[config.mk]
export PLATFORM = ihp-sg13g2
export DESIGN_NAME = univ_shift_reg
export DESIGN_NICKNAME = d
export VERILOG_FILES = /design/src/rtl/univ_shift_reg_pkg.sv /design/src/rtl/univ_shift_reg_ctrl.sv /design/src/rtl/univ_shift_reg.sv
export SDC_FILE = /design/constraint.sdc
export NUM_CORES = 1
export LEC_CHECK = 0
export BUFFER_PORTS_ARGS = -buffer_cell sg13g2_buf_2
export CAP_MARGIN = 5
export CORE_AREA = 24 24 87 90
export DETAILED_ROUTE_END_ITERATION = 7
export DIE_AREA = 0 0 111 114
export PLACE_DENSITY = 0.59
export SKIP_CTS_REPAIR_TIMING = 1
export SLEW_MARGIN = 20
export SYNTH_ARGS = -nofsm -noshare
export SYNTH_HDL_FRONTEND = slang
export SYNTH_HIERARCHICAL = 1
export SYNTH_SLANG_ARGS = --single-unit
[constraint.sdc]
create_clock -name clk -period 1.05 [get_ports clk]
set_input_delay 0.21 -clock clk [delete_from_list [all_inputs] [get_ports clk]]
set_output_delay 0.21 -clock clk [all_outputs]
set_load 0.02 [all_outputs]
[src/rtl/univ_shift_reg_pkg.sv]
// univ_shift_reg_pkg: mode codes, FSM states and command classification for univ_shift_reg
// Optional feature macro: UNIV_SHIFT_REG_ASR_EN (mode 110 becomes a multi-cycle arithmetic shift right)
package univ_shift_reg_pkg;

    localparam logic [2:0] MODE_HOLD = 3'b000;
    localparam logic [2:0] MODE_LOAD = 3'b001;
    localparam logic [2:0] MODE_SHL  = 3'b010;
    localparam logic [2:0] MODE_SHR  = 3'b011;
    localparam logic [2:0] MODE_ROL  = 3'b100;
    localparam logic [2:0] MODE_ROR  = 3'b101;
    localparam logic [2:0] MODE_ASR  = 3'b110;
    localparam logic [2:0] MODE_CLR  = 3'b111;

    typedef enum logic {IDLE, SHIFT} state_e;

    // True for codes that run one position per clock; everything else completes on the accept edge.
    function automatic logic is_shift(input logic [2:0] m);
`ifdef UNIV_SHIFT_REG_ASR_EN
        return m inside {MODE_SHL, MODE_SHR, MODE_ROL, MODE_ROR, MODE_ASR};
`else
        return m inside {MODE_SHL, MODE_SHR, MODE_ROL, MODE_ROR};
`endif
    endfunction

    // Left-moving commands expel the MSB; all others (and the reset state) expel the LSB.
    function automatic logic is_left(input logic [2:0] m);
        return m inside {MODE_SHL, MODE_ROL};
    endfunction

endpackage

[src/rtl/univ_shift_reg_ctrl.sv]
// univ_shift_reg_ctrl: command accept, shift FSM, clamped position counter, busy/done handshake
// Ports: clk, rst (async active-low), start/mode/amt command inputs;
//        accept (command taken this edge), shift_en (datapath moves one position this edge),
//        mode_q (latched shift mode), busy, done (one-cycle completion pulse)
// Optional feature macro: UNIV_SHIFT_REG_ASR_EN (via univ_shift_reg_pkg::is_shift)
module univ_shift_reg_ctrl
    import univ_shift_reg_pkg::*;
#(
    parameter int WIDTH = 4,
    parameter int CNT_W = 3
) (
    input  logic             clk,
    input  logic             rst,
    input  logic             start,
    input  logic [2:0]       mode,
    input  logic [CNT_W-1:0] amt,
    output logic             accept,
    output logic             shift_en,
    output logic [2:0]       mode_q,
    output logic             busy,
    output logic             done
);

    state_e           state_q, state_d;
    logic [CNT_W-1:0] cnt_q, cnt_d;
    logic [2:0]       mode_d;
    logic             done_q, done_d;

    assign busy     = state_q == SHIFT;
    assign shift_en = busy;
    assign accept   = start && !busy;
    assign done     = done_q;

    always_comb begin
        state_d = state_q;
        cnt_d   = cnt_q;
        mode_d  = mode_q;
        done_d  = 1'b0;
        if (state_q == IDLE) begin
            if (start && is_shift(mode) && amt != '0) begin
                state_d = SHIFT;
                cnt_d   = (amt > CNT_W'(WIDTH)) ? CNT_W'(WIDTH) : amt;
                mode_d  = mode;
            end else if (start) begin
                done_d = 1'b1;
            end
        end else begin
            cnt_d = cnt_q - 1'b1;
            if (cnt_q == CNT_W'(1)) begin
                state_d = IDLE;
                done_d  = 1'b1;
            end
        end
    end

    always_ff @(posedge clk or negedge rst) begin
        if (!rst) begin
            state_q <= IDLE;
            cnt_q   <= '0;
            mode_q  <= MODE_HOLD;
            done_q  <= 1'b0;
        end else begin
            state_q <= state_d;
            cnt_q   <= cnt_d;
            mode_q  <= mode_d;
            done_q  <= done_d;
        end
    end

endmodule

[src/rtl/univ_shift_reg.sv]
// univ_shift_reg: universal shift register with load, shift, rotate, clear and busy/done handshake
// Ports: clk, rst (async active-low), start/mode/amt/par_in command inputs, ser_in fill bit;
//        par_out register contents, ser_out next expelled bit, busy, done
// Optional feature macro: UNIV_SHIFT_REG_ASR_EN (mode 110 = arithmetic shift right)
module univ_shift_reg
    import univ_shift_reg_pkg::*;
#(
    parameter int WIDTH = 4,
    parameter int CNT_W = 3
) (
    input  logic             clk,
    input  logic             rst,
    input  logic             start,
    input  logic [2:0]       mode,
    input  logic [CNT_W-1:0] amt,
    input  logic [WIDTH-1:0] par_in,
    input  logic             ser_in,
    output logic [WIDTH-1:0] par_out,
    output logic             ser_out,
    output logic             busy,
    output logic             done
);

    logic             accept, shift_en;
    logic [2:0]       mode_q;
    logic [WIDTH-1:0] reg_q, reg_d;

    univ_shift_reg_ctrl #(.WIDTH(WIDTH), .CNT_W(CNT_W)) u_ctrl (
        .clk      (clk),
        .rst      (rst),
        .start    (start),
        .mode     (mode),
        .amt      (amt),
        .accept   (accept),
        .shift_en (shift_en),
        .mode_q   (mode_q),
        .busy     (busy),
        .done     (done)
    );

    always_comb begin
        reg_d = reg_q;
        if (accept && mode == MODE_LOAD) begin
            reg_d = par_in;
        end else if (accept && mode == MODE_CLR) begin
            reg_d = '0;
        end else if (shift_en) begin
            case (mode_q)
                MODE_SHL: reg_d = {reg_q[WIDTH-2:0], ser_in};
                MODE_SHR: reg_d = {ser_in, reg_q[WIDTH-1:1]};
                MODE_ROL: reg_d = {reg_q[WIDTH-2:0], reg_q[WIDTH-1]};
                MODE_ROR: reg_d = {reg_q[0], reg_q[WIDTH-1:1]};
`ifdef UNIV_SHIFT_REG_ASR_EN
                MODE_ASR: reg_d = {reg_q[WIDTH-1], reg_q[WIDTH-1:1]};
`endif
                default:  reg_d = reg_q;
            endcase
        end
    end

    always_ff @(posedge clk or negedge rst) begin
        if (!rst) reg_q <= '0;
        else      reg_q <= reg_d;
    end

    assign par_out = reg_q;
    assign ser_out = is_left(mode_q) ? reg_q[WIDTH-1] : reg_q[0];

endmodule

==> results summary, run 1 <==
In this run the cell area of the synthesized design comes to 0.00135 sq mm. dfrbpq_1 takes more of the synthesized area than any other cell. The synthesized-area fraction occupied by ao, oa, aoi and oai cells is 16.2%. The root buffer cell chosen for the clock tree is buf_2. The final total negative setup slack is -0.0161 ns. The number of DRC violations after detailed-routing iteration 0 is 37.

STA classifies the critical path endpoint as an output port. The measured slew at the worst slew-check pin is 0.163 ns. The placeable core area came out at 0.00380 sq mm.

The worst hold path belongs to the class input port to register. On the critical path the largest part of the delay comes from flip-flops. The post-CTS clock slew at the launch and capture registers of the worst setup and hold paths came out at 0.06 ns. In the post-synthesis netlist, the biggest area contributors are dfrbpq_1 43%, nand2b_1 6.0%, o21ai_1 4.7%. The total global routing overflow is 0. The net count after synthesis came out at 103. The total I/O pin count is 21. Subtracting the final worst setup slack from the clock period gives 1.07 ns. The layout cell share with drive strength beyond 1 is 27.0%. Of all nets on the critical path, the largest fanout is 2. The horizontal die dimension came out at 111 um.

The clock arrives with 0.000220 ns of skew. The overall routing resource usage came out at 3.11%. Setup repair after global routing could not meet its margin everywhere. The die is 114 um tall.

The highest cell delay on the worst timing path came out at 0.20 ns. The worst-case headroom to the max-slew limit came out at 93.5%. The number of clock sinks seen by CTS came out at 12. The max-fanout violation count came out at 0. Across the VDD grid, the largest voltage drop is 11.4 mV. Dividing the detail-routed wire length by the instance count gives 22.2 um. Detailed placement ended at an HPWL of 2270 um.

The initial core utilization came out at 35.6%. The count of synthesis-stage warnings from yosys is 4. The completed layout was analyzed and its total power is 2150 uW. The max capacitance violation total came out at 0. The count of unique library cells instantiated by Yosys came out at 23. Setup slack on the critical path of the routed design comes to -0.0161 ns. The TritonCTS buffer count is 3.

The wire length of the first global-routing pass came out at 4330 um. STA classifies the critical path startpoint as a register. The number of antenna violations at the first check in global routing is 0. The number of nets still failing antenna checks after routing came out at 0.

The number of instances in the synthesized netlist is 89. The die area came out at 0.0127 sq mm. The worst-case hold slack came out at 0.204 ns. The final period utilization came out at 102%. The number of antenna diodes is 0. The share of the synthesized area in the top cell type is 43.4%. The combinational family with the most area after synthesis is simple AND/OR/NAND/NOR gates. The via count of the first global-routing pass was 723.

The summed area of non-filler cells in the final layout came out at 0.00166 sq mm. The count of buffer and inverter cells on the critical path is 1. The per-cell via count in the routed design is 5.80.

The overall via count from detail_route is 707. The final hold violation count came to 0. The number of buffers on the longest clock path came out at 2. In this run the power density over the cells is 1300 mW/mm^2.

The number of well-tap cells placed came out at 0. Row generation in the floorplan step produced 16 rows. After detailed routing, the number of remaining DRC violations is 0. The static leakage is 0.141 uW.

Of the post-synthesis cell area, the part taken by muxes is 5.50%. Summing all placed instances gives a cell area of 0.00160 sq mm. The data arrival time of the critical path is 0.86 ns. The standard cell with the maximum stage delay on the critical path is dfrbpq_1. TritonCTS built the clock tree. The total wire length after detailed routing came out at 2710 um.

The max-slew violation count is 0. After Yosys synthesis, and, or, nand and nor cells account for 25.7% of the synthesized area. The area growth from synthesis to layout is 22.5%. The share of the synthesized netlist area taken by xor and xnor gates is 5.36%. During placement, the flow inserted port buffers numbering 20. The count of endpoints failing setup in the final report came out at 1.

Traced cell by cell, the critical path runs through xor2_1, nand2_1, mux2_1, buf_8. The clock latency on the worst-skew pair is 0.16 ns. The number of iterations in the first detailed-routing pass is 4. The final reports fail on negative setup slack.

The top achievable clock speed came out at 0.938 GHz. Synthesis inferred 12 register bits. The required time of the worst setup path is 0.84 ns. The run finished, with violations left. The synthesized area divided by synthesized cell count came out at 15.2 sq um. The part of the Yosys area used for sequential elements is 43.4%. The critical path class is register to output port. The level count of the clock H-tree came out at 1. The placer's final routability congestion estimate is 0.501. The number of nets in the finished design is 138. Entering global routing, the biggest net connects 9 pins.
power breakdown:
| group | switching [uW] | total (uW) | internal, uW |
|---|---|---|---|
| combinational | 462 | 956 | 494 |
| clock | 87.5 | 145 | 57.2 |
| sequential | 129 | 1050 | 924 |
routing by layer:
| metal | wire [um] | up-vias | track usage (%) |
|---|---|---|---|
| Metal4 | 28 | 0 | 0 |
| Metal3 | 1370 | 8 | 5.29 |
| Metal1 | - | 384 | - |
| Metal5 | 0 | - | 0 |
| Metal2 | 1300 | 315 | 7.40 |
final cells by class:
class                      instances  area (sq um)
inverter                           8          43.5
multi-input combinational         68           715
fill                             245          2140
sequential                        12           591
timing repair buffer              31           281
clock buffer                       3          27.2
registers in the layout (all words and copies together) (netlist names):
name and flops:
u_ctrl/done 1, u_ctrl/cnt_q 3, u_ctrl/mode_q 3, par_out 4, u_ctrl/busy 1
kinds of logic after synthesis:
| family | count (synthesis) |
|---|---|
| mux | 4 |
| xor+xnor | 5 |
| compound gates | 21 |
| flops | 12 |
| simple gates | 38 |
| buf+inv | 9 |
metrics by stage:
step | util, % | std cells | setup WS, ns
2_1_floorplan | - | 89 | 0.0586
3_3_place_gp | 42.1 | 118 | 0.0721
3_5_place_dp | 42.1 | 118 | 0.0487
4_1_cts | 42.8 | 121 | -0.0579
5_1_grt | 43.6 | 122 | -0.0697
6_report | 43.6 | 122 | -0.0161
worst min-delay path: stages:
cell	delay, ns
buf_2	0.06
nand2_1	0.03
a22oi_1	0.04
cell usage after synthesis:
library cell   n
a21oi_1        6
a221oi_1       4
a22oi_1        4
and2_1         2
and2_2         1
buf_1          1
dfrbpq_1      12
inv_1          8
mux2_1         3
mux2_2         1
nand2_1        7
nand2_2        1
nand2b_1       9
nand2b_2       1
nand3_1        3
nand3b_1       3
nor2_1         6
nor2b_1        3
nor3_1         1
nor3_2         1
o21ai_1        7
xnor2_1        2
xor2_1         3
cells in the final DEF (no fill, tap or decap):
cell type / count
a21oi_1: 6
a221oi_1: 4
buf_2: 25
mux2_2: 1
dfrbpq_1: 10
dfrbpq_2: 2
nand2b_2: 1
inv_1: 8
nand3_1: 3
o21ai_1: 7
nand2_1: 7
mux2_1: 3
nand3b_1: 3
nand2_2: 1
a22oi_1: 4
xor2_1: 3
and2_2: 1
buf_8: 1
nor2_1: 6
nand2b_1: 9
and2_1: 2
nor3_1: 1
nor3_2: 1
nor2b_1: 3
xnor2_1: 2
buf_1: 8
worst paths after layout:
path	start	end	slack (ns)	cells after the start
max in group asynchronous	rst	u_ctrl/mode_q[1]$_DFFE_PN0P_	0.62	2
min in group asynchronous	rst	par_out[1]$_DFFE_PN0P_	0.25	1
max reg2reg	u_ctrl/mode_q[2]$_DFFE_PN0P_	par_out[3]$_DFFE_PN0P_	0.12	6
max	u_ctrl/mode_q[1]$_DFFE_PN0P_	ser_out	-0.02	4
min reg2reg	par_out[1]$_DFFE_PN0P_	par_out[1]$_DFFE_PN0P_	0.35	2
min	par_in[2]	par_out[2]$_DFFE_PN0P_	0.20	3
(Power assumes the default switching activity.)
==> inputs of run 2 (changes only) <==
==> constraint.sdc (replaced) <==
create_clock -name clk -period 1.3 [get_ports clk]
set_input_delay 0.26 -clock clk [delete_from_list [all_inputs] [get_ports clk]]
set_output_delay 0.26 -clock clk [all_outputs]
set_load 0.02 [all_outputs]
==> run 2 against run 1 <==
- the flow now finishes without violations
- critical path depth stayed put
- clock skew is 0.0052 ns higher
- global-route usage is 0.099 points lower
- register-to-register slack better by 0.16 ns
- highest routed layer unchanged
==> results summary, run 2 (synthesis results as in run 1) <==
From synthesis to final layout, the design area changed by 16.5%. STA classifies the critical path endpoint as an output port. The worst setup slack after placement came out at 0.208 ns (+0.159 ns). The level count of the clock H-tree came out at 1 (unchanged). The required time of the worst setup path is 1.04 ns (+0.20 ns). The horizontal die dimension is 111 um (unchanged). The number of iterations in the first detailed-routing pass is 4 (unchanged). The critical path class is register to output port. The max-fanout violation count came out at 0 (unchanged).

The standard cell with the maximum stage delay on the critical path is dfrbpq_1. The overall routing resource usage was 3.01% (-0.099 points). The worst-case headroom to the max-slew limit is 91.2% (-2.3 points). The detailed placement HPWL is 2150 um (-5.6%). The number of clock sinks seen by CTS came out at 12 (unchanged).

The final hold violation count is 0 (unchanged). The post-CTS clock slew at the launch and capture registers of the worst setup and hold paths is 0.07 ns (about the same). The library cells used most frequently in the layout, excluding fill and tap cells, are 23 x buf_2, 12 x dfrbpq_1, 9 x nand2b_1, 8 x inv_1.

The number of placed instances with taps included is 111 (-5.9%). The critical path goes through xor2_1, nand2_1, mux2_1, buf_2. The layout cell share with drive strength beyond 1 was 24.6% (-2.5 points). The total I/O pin count came out at 21 (unchanged). The static leakage is 0.146 uW (+4.1%). The placer's final routability congestion estimate is 0.507 (+1.1%). The largest net degree at the start of global routing is 9 (unchanged). The wire length of the first global-routing pass was 4110 um (-5.1%). The number of antenna violations at the first check in global routing is 0 (unchanged).

The number of nets still failing antenna checks after routing is 0 (unchanged). The number of well-tap cells placed came to 0 (unchanged). The multi-input gate area in the final layout is 715 sq um (unchanged). The clock skew after layout came out at 0.00546 ns (+0.00524 ns).

The placeable core area is 0.00380 sq mm (unchanged). Setup repair after global routing left no endpoint under its margin. The post-layout instance count excluding filler cells is 114 (-6.6%). The count of filler cells inserted in the layout came out at 238 (-2.9%). The max-slew violation count is 0 (unchanged). The number of DRC violations after detailed-routing iteration 0 is 71 (+92%). The worst-case hold slack came out at 0.244 ns (+0.0404 ns). The via count of the first global-routing pass is 720 (-0.41%). The number of nets in the finished design was 130 (-5.8%). The initial core utilization came to 35.6% (unchanged). The flow ran to the end, and the final reports show no timing, DRC or antenna violations.

The count of buffers inserted at the top-level ports came out at 20 (unchanged). The TritonCTS buffer count is 3 (unchanged). The data arrival time of the critical path came to 0.93 ns (+0.07 ns).

The power per cell area is 1050 mW/mm^2 (-19%). The count of endpoints failing setup in the final report was 0 (-1). The total placed instance area came to 0.00155 sq mm (-3.3%). The total wire length after detailed routing is 2660 um (-1.9%). The site row count came out at 16 (unchanged). The clock latency on the worst-skew pair is 0.17 ns (about the same). The die outline height came out at 114 um (unchanged). The average wire length per cell after detail routing came out at 23.3 um (+5.0%). The final worst slack is 0.105 ns (+0.121 ns). The number of antenna diodes came out at 0 (unchanged). The register-to-register setup slack came out at 0.28 ns (+0.16 ns).

The final period utilization is 91.9%. The remaining design rule violation count came out at 0 (unchanged). The highest cell delay on the worst timing path came to 0.27 ns (+0.07 ns). The number of flip-flops under the largest register name was 4 (unchanged).

The area taken by flip-flops and latches came out at 588 sq um (-0.61%). The measured slew at the worst slew-check pin is 0.222 ns (+0.0583 ns). The per-cell via count in the routed design is 6.25 (+7.8%).

The largest voltage drop on the vdd net is 6.77 mV (-41%). The library cell used most frequently in the layout, excluding fill and tap cells, is buf_2. The maximum fanout along the worst path came to 8 (+6). The number of buffers on the longest clock path is 2 (unchanged). The clock period minus final worst setup slack came out at 1.19 ns. Clock tree synthesis selected as its root buffer the cell buf_2. The total global routing overflow is 0 (unchanged). The max capacitance violation total came to 0 (unchanged). The top achievable clock speed came out at 0.837 GHz. TritonCTS built the clock tree.

The summed area of non-filler cells in the final layout came out at 0.00158 sq mm (-4.9%). The die area is 0.0127 sq mm (unchanged). The overall via count from detail_route came out at 712 (+0.71%). The min-delay analysis places its worst path in the category input port to register. The final total negative setup slack came out at 0 ns (+0.0161 ns). The worst setup path is launched from a register.
run 2: cell types whose count changed in the layout (fill, tap and decap cells not counted):
cell	before	now
buf_1	8	3
dfrbpq_2	2	0
buf_2	25	23
dfrbpq_1	10	12
buf_8	1	0
run 2: cell type report:
cell class	instances	area share, %
inverters	8	2.76
repair buffers	23	12.9
clock buffers	3	1.73
multi-input cells	68	45.3
flip-flops and latches	12	37.3
run 2: power breakdown:
part	total [uW]	internal [uW]	switching, uW
registers	873	741	133
clock network	120	46.3	74.1
logic	665	338	327
total	1660	1120	534
run 2: path summary, 6_finish.rpt:
path / start / end / depth (start not counted)
hold / removal: par_in[2] / par_out[2]$_DFFE_PN0P_ / 3
setup reg to reg: u_ctrl/busy$_DFF_PN0_ / par_out[3]$_DFFE_PN0P_ / 6
max in group asynchronous: rst / u_ctrl/cnt_q[0]$_DFFE_PN0P_ / 2
setup / recovery: u_ctrl/mode_q[2]$_DFFE_PN0P_ / ser_out / 4
min in group asynchronous: rst / par_out[1]$_DFFE_PN0P_ / 1
hold reg to reg: par_out[1]$_DFFE_PN0P_ / par_out[1]$_DFFE_PN0P_ / 2
run 2: layer usage:
metal	share of wire (%)	vias to the layer above	GRT usage (%)	wire, um
Metal1	-	367	-	-
Metal2	43	329	6.83	1140
Metal3	54	16	5.37	1440
Metal4	2.9	0	0	78
Metal5	0	-	0	0
run 2: worst max-delay path: cells and delay by family, from the launching register on:
family / cells / cell delay (ns)
buffers and inverters: 1 / 0.10
xor gates and xnor gates: 1 / 0.17
DFF: 1 / 0.27
muxes: 1 / 0.14
and+or+nand+nor: 1 / 0.09
run 2: through the flow:
step	power (uW)	util (%)
CTS	1670	41.5
global placement	1550	40.7
finish	1660	41.5
global route	1770	41.5
detailed placement	1560	40.7
floorplan	1340	-
